File: config.mk
export PLATFORM = asap7
export DESIGN_NAME = dcpu16_fetch_flat
export DESIGN_NICKNAME = d
export VERILOG_FILES = /design/src/rtl/dcpu16_fetch_if.sv /design/src/rtl/dcpu16_fetch.sv /design/src/flat_wrapper.sv
export SDC_FILE = /design/constraint.sdc
export NUM_CORES = 1
export LEC_CHECK = 0
export BUFFER_PORTS_ARGS = -buffer_cell BUFx2_ASAP7_75t_R
export CORE_MARGIN = 2
export CORE_UTILIZATION = 54
export CORNER = TC
export CTS_CLUSTER_SIZE = 20
export DETAILED_ROUTE_END_ITERATION = 8
export GPL_TIMING_DRIVEN = 0
export PLACE_DENSITY = 0.82
export SLEW_MARGIN = 0
export SYNTH_ARGS = -nofsm -noshare
export SYNTH_HDL_FRONTEND = slang
export SYNTH_SLANG_ARGS = --single-unit
File: constraint.sdc
# times in ps, capacitances in fF
create_clock -name clk -period 335 [get_ports clk]
set_input_delay 67 -clock clk [delete_from_list [all_inputs] [get_ports clk]]
set_output_delay 67 -clock clk [all_outputs]
set_load 10 [all_outputs]
File: src/rtl/dcpu16_fetch_if.sv
// Fetch-stage bus: RAM read port, PC redirect and the assembled-instruction handshake.
// master = fetch stage, slave = RAM/execute-core side.
interface dcpu16_fetch_if;
   logic [15:0] ram_addr;
   logic [15:0] ram_dout;
   logic        pc_load;
   logic [15:0] pc_new;
   logic        inst_valid;
   logic        inst_ready;
   logic [3:0]  inst_opcode;
   logic [5:0]  inst_a;
   logic [5:0]  inst_b;
   logic [15:0] inst_nw_a;
   logic [15:0] inst_nw_b;
   logic [15:0] inst_pc;
   logic [1:0]  inst_len;

   modport master (
      output ram_addr,
      input  ram_dout,
      input  pc_load,
      input  pc_new,
      output inst_valid,
      input  inst_ready,
      output inst_opcode,
      output inst_a,
      output inst_b,
      output inst_nw_a,
      output inst_nw_b,
      output inst_pc,
      output inst_len
   );

   modport slave (
      input  ram_addr,
      output ram_dout,
      output pc_load,
      output pc_new,
      input  inst_valid,
      output inst_ready,
      input  inst_opcode,
      input  inst_a,
      input  inst_b,
      input  inst_nw_a,
      input  inst_nw_b,
      input  inst_pc,
      input  inst_len
   );
endinterface

File: src/rtl/dcpu16_fetch.sv
// DCPU16 fetch/pre-decode: owns the PC, gathers opcode and next-word operands,
// and presents one assembled instruction per valid/ready handshake.
module dcpu16_fetch #(
   parameter logic [15:0] RESET_PC = 16'h0000
) (
   input  logic           clk,
   input  logic           rst_n,
   dcpu16_fetch_if.master bus
);

   typedef enum logic [1:0] {S_OP, S_A, S_B, S_HOLD} state_t;

   state_t      state, state_nxt;
   logic [15:0] pc;
   logic [15:0] ir;
   logic [15:0] nw_a;
   logic [15:0] nw_b;
   logic [15:0] inst_pc;
   logic [1:0]  len;
   logic        valid_q;

   logic [15:0] word;
   logic        need_a;
   logic        need_b;

   function automatic logic needs_word(input logic [5:0] v);
      return (v[5:3] == 3'b010) || (v == 6'h1e) || (v == 6'h1f);
   endfunction

   // In S_OP the opcode word is still on ram_dout; afterwards it lives in ir.
   assign word   = (state == S_OP) ? bus.ram_dout : ir;
   assign need_a = (word[3:0] != 4'h0) && needs_word(word[9:4]);
   assign need_b = needs_word(word[15:10]);

   always_comb begin
      state_nxt = state;
      case (state)
         S_OP:    state_nxt = need_a ? S_A : (need_b ? S_B : S_HOLD);
         S_A:     state_nxt = need_b ? S_B : S_HOLD;
         S_B:     state_nxt = S_HOLD;
         S_HOLD:  if (bus.inst_ready) state_nxt = S_OP;
         default: state_nxt = S_OP;
      endcase
      if (bus.pc_load) state_nxt = S_OP;
   end

   always_ff @(posedge clk or negedge rst_n) begin
      if (!rst_n) begin
         state   <= S_OP;
         pc      <= RESET_PC;
         ir      <= '0;
         nw_a    <= '0;
         nw_b    <= '0;
         inst_pc <= '0;
         len     <= '0;
         valid_q <= 1'b0;
      end else begin
         state   <= state_nxt;
         valid_q <= (state_nxt == S_HOLD);
         if (bus.pc_load) begin
            pc <= bus.pc_new;
         end else begin
            case (state)
               S_OP: begin
                  ir      <= bus.ram_dout;
                  inst_pc <= pc;
                  pc      <= pc + 16'd1;
                  nw_a    <= '0;
                  nw_b    <= '0;
                  len     <= 2'd1 + 2'(need_a) + 2'(need_b);
               end
               S_A: begin
                  nw_a <= bus.ram_dout;
                  pc   <= pc + 16'd1;
               end
               S_B: begin
                  nw_b <= bus.ram_dout;
                  pc   <= pc + 16'd1;
               end
               default: ;
            endcase
         end
      end
   end

   assign bus.ram_addr    = pc;
   assign bus.inst_valid  = valid_q;
   assign bus.inst_opcode = ir[3:0];
   assign bus.inst_a      = ir[9:4];
   assign bus.inst_b      = ir[15:10];
   assign bus.inst_nw_a   = nw_a;
   assign bus.inst_nw_b   = nw_b;
   assign bus.inst_pc     = inst_pc;
   assign bus.inst_len    = len;

endmodule

File: src/flat_wrapper.sv
// flat-port wrapper written by rule: the top's interface ports become plain ports
module dcpu16_fetch_flat 
#(
   parameter logic [15:0] RESET_PC = 16'h0000
)
  (clk, rst_n, bus_ram_addr, bus_ram_dout, bus_pc_load, bus_pc_new, bus_inst_valid, bus_inst_ready, bus_inst_opcode, bus_inst_a, bus_inst_b, bus_inst_nw_a, bus_inst_nw_b, bus_inst_pc, bus_inst_len);
  dcpu16_fetch_if bus_i ();
  input  logic clk;
  input  logic rst_n;
  output wire logic [$bits(bus_i.ram_addr)-1:0] bus_ram_addr;
  input wire logic [$bits(bus_i.ram_dout)-1:0] bus_ram_dout;
  input wire logic [$bits(bus_i.pc_load)-1:0] bus_pc_load;
  input wire logic [$bits(bus_i.pc_new)-1:0] bus_pc_new;
  output wire logic [$bits(bus_i.inst_valid)-1:0] bus_inst_valid;
  input wire logic [$bits(bus_i.inst_ready)-1:0] bus_inst_ready;
  output wire logic [$bits(bus_i.inst_opcode)-1:0] bus_inst_opcode;
  output wire logic [$bits(bus_i.inst_a)-1:0] bus_inst_a;
  output wire logic [$bits(bus_i.inst_b)-1:0] bus_inst_b;
  output wire logic [$bits(bus_i.inst_nw_a)-1:0] bus_inst_nw_a;
  output wire logic [$bits(bus_i.inst_nw_b)-1:0] bus_inst_nw_b;
  output wire logic [$bits(bus_i.inst_pc)-1:0] bus_inst_pc;
  output wire logic [$bits(bus_i.inst_len)-1:0] bus_inst_len;
  assign bus_ram_addr = bus_i.ram_addr;
  assign bus_i.ram_dout = bus_ram_dout;
  assign bus_i.pc_load = bus_pc_load;
  assign bus_i.pc_new = bus_pc_new;
  assign bus_inst_valid = bus_i.inst_valid;
  assign bus_i.inst_ready = bus_inst_ready;
  assign bus_inst_opcode = bus_i.inst_opcode;
  assign bus_inst_a = bus_i.inst_a;
  assign bus_inst_b = bus_i.inst_b;
  assign bus_inst_nw_a = bus_i.inst_nw_a;
  assign bus_inst_nw_b = bus_i.inst_nw_b;
  assign bus_inst_pc = bus_i.inst_pc;
  assign bus_inst_len = bus_i.inst_len;
  dcpu16_fetch #(.RESET_PC(RESET_PC)) u_core (.clk(clk), .rst_n(rst_n), .bus(bus_i));
endmodule
==> flow_metrics.tcl, run 1 <==
set metrics [dict create \
    synthTopCellsByArea "DFFASRHQNx1, AO21x1, INVx1" \
    clk_latency_ps 68 \
    reg2reg_from "u_core.bus.ram_addr[0]$_DFFE_PN0P_" \
    cts_setup_buffers 0 \
    hp-class "input pin to flop" \
    dp.final_hpwl_microns 1110 \
    synth_top_area_share_pct 54.8 \
    p_leak_nw 49.0 \
    dp.cells 687 \
    gr-usage-all-layers_pct 8.03 \
    ir_drop_v 0.00568 \
    yosys.area.top_type "DFFASRHQNx1" \
    required_ps 386 \
    multi_input_area_sq_um 21.2 \
    die_x_microns 14.4 \
    yosysWarnings 1 \
    start_util_pct 55.2 \
    dr.pass1.iters 3 \
    synth_cell_types 29 \
    cts.sinks 85 \
    clkTransAtPathRegs_ps 41 \
    cp-end-kind "flop" \
    critical_path_class "flop to flop" \
    synth_seq_cells 85 \
    row_count 38 \
    htreeDepth 3 \
    startpoint_type "flop" \
    drt_iter0_markers 126 \
    internal_power_uw 501 \
    ios 119 \
    routedWlPerCell_microns 1.97 \
    p_comb_share_pct 47.1 \
    nNetsFinal 659 \
    die-area_sq_um 208 \
    period_needed_ps 306 \
    seq_power_share_pct 35.3 \
    crit_slowest_cell "DFFASRHQNx1" \
    worstPathMaxFanout 6 \
    cp-endpoint "u_core.bus.ram_addr[15]$_DFFE_PN0P_" \
    syn-cell-area_sq_um 58.8 \
    power_density_nw_per_um2 12500 \
    syn_avg_cell_area_sq_um 0.144 \
    ys_seq_area_share_pct 54.8 \
    slowest_delay_ps 88 \
    p_sw_uw 444 \
    globalplace.congestion 0.571 \
    fin_tns_setup_ps 0 \
    fmax_mhz 3270 \
    rsz0062_at_grt "no" \
    cts_tree "done" \
    io_buffer_count 118 \
    cts.path.max_buffers 2 \
    dieHeight_microns 14.4 \
    fin_cells 704 \
    postSynthCellCount 407 \
    via_per_inst 6.25 \
    finalClockSkew_ps 7.43 \
    ant_nets 0 \
    drc 0 \
    core-area_sq_um 106 \
    maxCapViolations 0 \
    slew_viol_final 0 \
    maxSlewHeadroom_pct 75.2 \
    fillers 558 \
    tightest_slew_ps 79.3 \
    n_antenna_cell 0 \
    r2r.worst_path.cells 5 \
    arrival_ps 356 \
    cts_buffers 9 \
    syn_to_final_growth_pct 28.5 \
    routed_wl_microns 1390 \
    hold_violations 0 \
    setup_viol 0 \
    r2r_slack_ps 29 \
    p_sw_share_pct 47.0 \
    power_frac_clock_pct 17.6 \
    drive_gt1_share_pct 35.5 \
    overflow 0 \
    register_area_sq_um 32.2 \
    finalCritPeriodShare_pct 91.2 \
    grt_pass1_wl_microns 2160 \
    status "complete, no violations" \
    startpoint "u_core.bus.ram_addr[0]$_DFFE_PN0P_" \
    dr_total_vias 4403 \
    crit_chain "OR5x1, OR5x2, OR3x1, XNOR2x1, AO21x2" \
    r2r-end "u_core.bus.ram_addr[15]$_DFFE_PN0P_" \
    grt_start_max_net_pins 34 \
    grt_pass1_vias 4173 \
    cts_root_buf "BUFx2" \
]
[worst max-delay path: cells and delay by family, from the launching register on]
family	cells	cell delay [ps]
xor gates and xnor gates	1	14
and+or+nand+nor	3	165
AOI/OAI and AO/OA	1	22
DFF	1	88
[cell families after synthesis]
logic type | share of synthesized area [%]
AO/OA/AOI/OAI | 16.8
XOR/XNOR | 3.33
buffers and inverters | 9.03
flip-flops | 54.8
other | 0.0744
AND/OR/NAND/NOR | 15.9
[per-layer routing]
| metal | share of wire (%) | wire (microns) | track usage [%] | vias up |
|---|---|---|---|---|
| M7 | 0 | 0 | 0 | - |
| M6 | 0 | 0 | 0 | 0 |
| M5 | 4.5 | 63 | 2.96 | 0 |
| M4 | 14 | 198 | 3.75 | 69 |
| M3 | 48 | 658 | 15.7 | 380 |
| M2 | 34 | 465 | 17.1 | 2323 |
| M1 | - | - | - | 1631 |
[cells in the mapped netlist]
master,count
OA21x2,19
BUFx3,1
NOR2x1,4
OR4x1,2
OAI21x1,5
OR4x2,1
AND4x1,2
AOI221x1,1
TIEHIx1,1
AND3x1,23
DFFASRHQNx1,85
OR2x2,3
XNOR2x2,10
AO32x1,1
INVx1,91
AO21x1,52
AND5x1,1
OR5x1,2
BUFx2,17
XNOR2x1,2
NAND2x1,21
OR2x4,1
AO21x2,1
AOI211x1,1
AO22x1,17
OR3x1,9
OR5x2,1
AND2x2,32
NOR3x1,1
[how the worst min path moves through the flow]
stage	from	endpoint	slack, ps	cells past startpoint
4_1_cts	bus_pc_new[6]	u_core.bus.ram_addr[6]$_DFFE_PN0P_	9	2
3_5_place_dp	u_core.bus.inst_nw_b[15]$_DFFE_PN0P_	u_core.bus.inst_nw_b[15]$_DFFE_PN0P_	70	2
6_report	bus_pc_new[6]	u_core.bus.ram_addr[6]$_DFFE_PN0P_	12	2
2_1_floorplan	rst_n	u_core.bus.inst_len[0]$_DFFE_PN0P_	46	0
3_3_place_gp	u_core.bus.inst_nw_b[1]$_DFFE_PN0P_	u_core.bus.inst_nw_b[1]$_DFFE_PN0P_	70	2
5_1_grt	bus_pc_new[6]	u_core.bus.ram_addr[6]$_DFFE_PN0P_	6	2
[flip-flops by register name, summed over array words and instances, names as in the netlist]
register               flops
u_core.ir                 16
u_core.bus.inst_pc        16
u_core.bus.inst_valid      1
u_core.bus.inst_nw_a      16
u_core.bus.inst_len        2
u_core.bus.ram_addr       16
u_core.state               2
u_core.bus.inst_nw_b      16
[stage by stage]
stage | worst slack, ps | hold slack, ps | utilization [%] | total power [mW] | cell area [sq um]
6_report | 29.4 | 11.8 | 71.0 | 0.946 | 75.5
5_1_grt | 21.9 | 5.80 | 71.0 | 0.975 | 75.5
4_1_cts | 29.7 | 8.95 | 71.0 | 0.951 | 75.5
3_5_place_dp | 38.7 | 69.6 | 69.5 | 0.790 | 73.9
2_1_floorplan | 50.3 | 45.8 | - | 0.685 | 62.4
3_3_place_gp | 41.2 | 69.8 | 68.9 | 0.783 | 73.2
[cell type report]
type                    instances  share of cell area (%)
plain buffers                  18                    1.76
clock buffers                  12                    1.56
clock inverters                 4                   0.483
inverters                      91                    5.27
multi-input cells             212                    28.1
flip-flops and latches         85                    42.7
well taps                      76                    2.93
tie cells                      85                    4.92
repair buffers                121                    12.4
[power by group through the flow]
stage	combinational, mW	sequential (mW)	clock (mW)
finish	0.445	0.334	0.167
global placement	0.441	0.342	0
detailed placement	0.447	0.343	0
global route	0.461	0.337	0.177
CTS	0.448	0.334	0.169
floorplan	0.346	0.339	0
[timing repair]
item | 4_1_cts | 5_1_grt
hold buffers | 1 | 0
endpoints found under the hold margin | 24 | 0
setup endpoints to repair | 0 | 0
gates resized for setup | 0 | 0
[cell usage in the layout, fill, tap and decap left out, drive strengths merged]
| master | Yosys | routed |
|---|---|---|
| BUF | 18 | 151 |
| AND5 | 1 | 1 |
| DFFASRHQN | 85 | 85 |
| NOR3 | 1 | 1 |
| NAND2 | 21 | 21 |
| AOI211 | 1 | 1 |
| AOI221 | 1 | 1 |
| AO22 | 17 | 17 |
| AND4 | 2 | 2 |
| AO32 | 1 | 1 |
| AND2 | 32 | 32 |
| XNOR2 | 12 | 12 |
| OAI21 | 5 | 5 |
| TIEHI | 1 | 85 |
| AO21 | 53 | 53 |
| AND3 | 23 | 23 |
| OR2 | 4 | 4 |
| OA21 | 19 | 19 |
| INV | 91 | 95 |
| OR4 | 3 | 3 |
| OR3 | 9 | 9 |
| OR5 | 3 | 3 |
| NOR2 | 4 | 4 |
Power figures use the tool's default switching activity.
==> run 2: changes to the inputs <==
ABC_AREA = 1   (was default)
CORE_UTILIZATION = 55   (was 54)
==> flow_metrics.tcl, run 2 <==
set metrics [dict create \
    yosys-top-cells-count "INVx1, DFFASRHQNx1, AO21x1" \
    synth_top_area_share_pct 51.8 \
    postSynthCellCount 438 \
    r2r_slack_ps 27 \
    p_total_mw 1.06 \
    drt_iter0_markers 106 \
    io_buffer_count 117 \
    synth_ff_type "DFFASRHQNx1" \
    rsz0062_at_grt "no" \
    grt_start_max_net_pins 34 \
    required_ps 268 \
    synth_cell_types 31 \
    yosys.area.top_type "DFFASRHQNx1" \
    nNetsFinal 689 \
    dr_total_vias 4855 \
    ir_drop_v 0.00712 \
    status "complete, no violations" \
    reg2reg_from "u_core.state[0]$_DFF_PN0_" \
    worstPathMaxFanout 6 \
    dpl_cell_area_sq_um 77.2 \
    hold_violations 0 \
    final_common_cell "BUFx2" \
    gr-usage-all-layers_pct 8.75 \
    syn_to_final_growth_pct 26.4 \
    yosysWarnings 1 \
    route.m3.wl_microns 736 \
    fin_tns_setup_ps 0 \
    setup_viol 0 \
    syn-cell-area_sq_um 62.2 \
    grt_pass1_wl_microns 2390 \
    fmax_mhz 3130 \
    cts.sinks 85 \
    period_needed_ps 319 \
    highest_layer "M5" \
    drc 0 \
    synth-async-reset-ratio_pct 100 \
    cts.path.max_buffers 2 \
    slew_viol_final 0 \
    tightest_slew_ps 109 \
    grt_pass1_vias 4522 \
    dp.final_hpwl_microns 1220 \
    ys_seq_area_share_pct 51.8 \
    dr.pass1.iters 4 \
    n_antenna_cell 0 \
    start_util_pct 57.5 \
    finalCritPeriodShare_pct 95.3 \
    p_leak_nw 49.7 \
    die_x_microns 14.6 \
    r2r-end "u_core.bus.inst_nw_b[10]$_DFFE_PN0P_" \
    row_count 38 \
    critical_path_class "flop to output port" \
    cts_tree "done" \
    startpoint_type "flop" \
    arrival_ps 252 \
    cts_root_buf "BUFx2" \
    globalplace.congestion 0.609 \
    dieHeight_microns 14.6 \
    finalClockSkew_ps 6.96 \
    fin_area_sq_um 78.6 \
    synthTopCellsByArea "DFFASRHQNx1, AO21x1, INVx1" \
    overflow 0 \
    maxCapViolations 0 \
    utilization_pct 72.7 \
    core-area_sq_um 108 \
    post_cts_resized 0 \
    via_per_inst 6.62 \
    cts_buffers 9 \
    hp-class "input pin to asynchronous set/reset pin" \
    yosysMostFrequentCell "INVx1" \
    ios 119 \
    r2r.worst_path.cells 6 \
    clk_latency_ps 68 \
    routed_wl_microns 1530 \
    drive_gt1_share_pct 32.6 \
    syn_avg_cell_area_sq_um 0.142 \
    htreeDepth 3 \
    dr_wl_m4_microns 211 \
    ant_nets 0 \
    maxSlewHeadroom_pct 66.1 \
    cp-end-kind "output port" \
    power_density_nw_per_um2 13500 \
    final_cell_mix "BUFx2, INVx1, DFFASRHQNx1, TIEHIx1, AO21x1" \
    die-area_sq_um 214 \
    routedWlPerCell_microns 2.08 \
    m2_length_microns 493 \
    clkTransAtPathRegs_ps 39 \
    synth_seq_cells 85 \
]
-- run 2: changes by cell type after synthesis, sizes merged, moves of 5 or more --
| cell | delta |
|---|---|
| AND3 | +6 |
| OR3 | -8 |
| NOR2 | +11 |
| AO21 | +15 |
| OAI21 | +11 |
| AO22 | -13 |
| XNOR2 | -12 |
| INV | +8 |
| AND2 | -28 |
| BUF | +5 |
| NAND3 | +5 |
| AOI21 | +7 |
| OA21 | +16 |
| AO32 | +15 |
-- run 2: how the worst max path moves through the flow --
stage,from,end,slack (ps),cells past startpoint
floorplan,u_core.bus.ram_addr[9]$_DFFE_PN0P_,u_core.bus.ram_addr[15]$_DFFE_PN0P_,66,6
global placement,u_core.state[0]$_DFF_PN0_,u_core.bus.inst_nw_b[6]$_DFFE_PN0P_,44,6
detailed placement,u_core.state[0]$_DFF_PN0_,u_core.bus.inst_nw_b[10]$_DFFE_PN0P_,43,6
CTS,u_core.bus.ram_addr[9]$_DFFE_PN0P_,bus_ram_addr[9],13,2
global route,u_core.bus.ram_addr[9]$_DFFE_PN0P_,bus_ram_addr[9],4,2
finish,u_core.bus.ram_addr[9]$_DFFE_PN0P_,bus_ram_addr[9],16,2
-- run 2: critical path, stage by stage, from the launching register on --
cell and delay (ps):
DFFASRHQNx1 78, INVx1 52, BUFx2 54
-- run 2: stage by stage --
stage,std cells,hold slack (ps),setup slack (ps)
5_1_grt,733,9.17,4.19
3_5_place_dp,717,58.0,42.5
2_1_floorplan,522,45.8,65.6
6_report,733,13.2,15.7
4_1_cts,733,12.5,13.3
3_3_place_gp,715,56.7,44.5
-- run 2: cells by family (layout without fill, tap and decap cells) --
logic type	Yosys count	count (layout)	synth area share, %
flip-flops	85	85	51.8
other	1	85	0.0704
buffers and inverters	122	257	9.97
AO/OA/AOI/OAI	152	152	24.8
XOR/XNOR	1	1	0.281
AND/OR/NAND/NOR	77	77	13.0
-- run 2: layer usage --
metal	track usage [%]	vias up
M1	-	1767
M2	18.9	2587
M3	17.5	417
M4	3.67	84
M5	2.96	0
M6	0	0
M7	0	-
-- run 2: area by class of cell --
cell class | instances | area, sq um
Timing Repair Buffer | 120 | 9.26
Clock buffer | 12 | 1.01
Tie cell | 85 | 3.72
Multi-Input combinational cell | 230 | 23.7
Inverter | 99 | 4.45
Buffer | 23 | 1.75
Fill cell | 578 | 29.5
Tap cell | 76 | 2.22
Sequential cell | 85 | 32.2
Clock inverter | 3 | 0.248
-- run 2: power by group --
| group | internal (mW) | leakage, nW | total, mW | switching (mW) |
|---|---|---|---|---|
| logic | 0.155 | 33.7 | 0.548 | 0.392 |
| registers | 0.334 | 14.7 | 0.363 | 0.0289 |
| clock network | 0.0496 | 1.34 | 0.150 | 0.100 |
-- run 2: repair_timing --
| item | 4_1_cts | 5_1_grt |
|---|---|---|
| hold endpoints to repair | 2 | 0 |
| hold buffers | 1 | 0 |
| setup buffers | 0 | 0 |
==> run 3: changes to the inputs <==
clock period = 300 ps   (was 335 ps; I/O delays follow)
==> flow_metrics.tcl, run 3 (synthesized netlist as in run 2, its figures left out) <==
set metrics [dict create \
    dieHeight_microns 14.6 \
    core-area_sq_um 108 \
    dr.pass1.iters 3 \
    cp.depth 2 \
    r2r.worst_path.cells 8 \
    n_antenna_cell 0 \
    worstPathMaxFanout 6 \
    p_total_mw 1.19 \
    fmax_mhz 3460 \
    grt_start_max_net_pins 34 \
    grt_pass1_vias 4549 \
    startpoint_type "flop" \
    setup_viol 0 \
    start_util_pct 57.5 \
    final.setup.worst_slack_ps 10.9 \
    drive_gt1_share_pct 33.2 \
    ios 119 \
    grt_pass1_wl_microns 2400 \
    finalCritPeriodShare_pct 96.4 \
    required_ps 240 \
    dpl_cell_area_sq_um 77.2 \
    slew_viol_final 0 \
    hp-class "input pin to asynchronous set/reset pin" \
    ir_drop_v 0.00793 \
    drt_iter0_markers 112 \
    fin_cells 736 \
    critical_path_class "flop to output port" \
    clk_latency_ps 68 \
    gr-usage-all-layers_pct 8.78 \
    final_cell_mix "BUFx2, INVx1, DFFASRHQNx1, TIEHIx1, AO21x1" \
    cts.sinks 85 \
    maxCapViolations 0 \
    slowest_delay_ps 79 \
    cts_root_buf "BUFx2" \
    fin_area_sq_um 78.8 \
    routedWlPerCell_microns 2.09 \
    period_needed_ps 289 \
    dr_total_vias 4886 \
    drc 0 \
    die-area_sq_um 214 \
    cts_buffers 9 \
    finalClockSkew_ps 6.68 \
    path_delay_family "buffers and inverters" \
    fin_tns_setup_ps 0 \
    crit_chain "INVx2, BUFx2" \
    crit_buf_inv 2 \
    p_leak_nw 50.1 \
    dp.final_hpwl_microns 1220 \
    crit_slowest_cell "DFFASRHQNx1" \
    rsz0062_at_grt "no" \
    cts_tree "done" \
    syn_to_final_growth_pct 26.9 \
    place_ws_ps 7.50 \
    routed_wl_microns 1540 \
    final_common_cell "BUFx2" \
    power_density_nw_per_um2 15100 \
    arrival_ps 229 \
    hold_violations 0 \
    overflow 0 \
    globalplace.congestion 0.609 \
    row_count 38 \
    utilization_pct 73.0 \
    cts.path.max_buffers 2 \
    io_buffer_count 117 \
    r2r_slack_ps 21 \
    htreeDepth 3 \
    maxSlewHeadroom_pct 66.7 \
    via_per_inst 6.64 \
    die_x_microns 14.6 \
    whs_ps 6.21 \
    clkTransAtPathRegs_ps 40 \
    tightest_slew_ps 107 \
    nNetsFinal 692 \
    status "complete, no violations" \
    dp.cells 717 \
    cp-end-kind "output port" \
    ant_nets 0 \
]
run 3: report_power, final:
group          total, mW  internal [mW]  switching (mW)
Sequential         0.404          0.373          0.0311
Clock              0.167         0.0554           0.112
Combinational      0.616          0.175           0.440
run 3: final timing paths:
check,from,to
max,u_core.bus.ram_addr[9]$_DFFE_PN0P_,bus_ram_addr[9]
min,rst_n,u_core.bus.ram_addr[15]$_DFFE_PN0P_
max reg2reg,u_core.bus.ram_addr[1]$_DFFE_PN0P_,u_core.bus.ram_addr[10]$_DFFE_PN0P_
min reg2reg,u_core.bus.inst_len[1]$_DFFE_PN0P_,u_core.bus.inst_len[1]$_DFFE_PN0P_
max in group asynchronous,rst_n,u_core.bus.inst_nw_b[11]$_DFFE_PN0P_
min in group clk,bus_pc_new[14],u_core.bus.ram_addr[14]$_DFFE_PN0P_
run 3: timing repair:
action	4_1_cts	5_1_grt
hold buffers	1	0
cloned	0	0
setup buffers	1	2
hold endpoints to repair	25	0
setup endpoints to repair	6	3
resized for setup	1	1
run 3: final cells by class:
cell class                 count  area [sq um]
buffer                        23          1.75
clock buffer                  12          1.01
fill                         577          29.2
timing repair buffer         123          9.52
tap                           76          2.22
multi-input combinational    230          23.7
inverter                      99          4.48
sequential                    85          32.2
tie                           85          3.72
clock inverter                 3         0.248
run 3: metal layers:
metal,up-vias,global-route usage [%],wire (microns),part of all wire (%)
M1,1772,-,-,-
M2,2614,18.9,500,33
M3,416,17.6,740,48
M4,84,3.67,212,14
M5,0,2.96,84,5.5
M6,0,0,0,0
M7,-,0,0,0
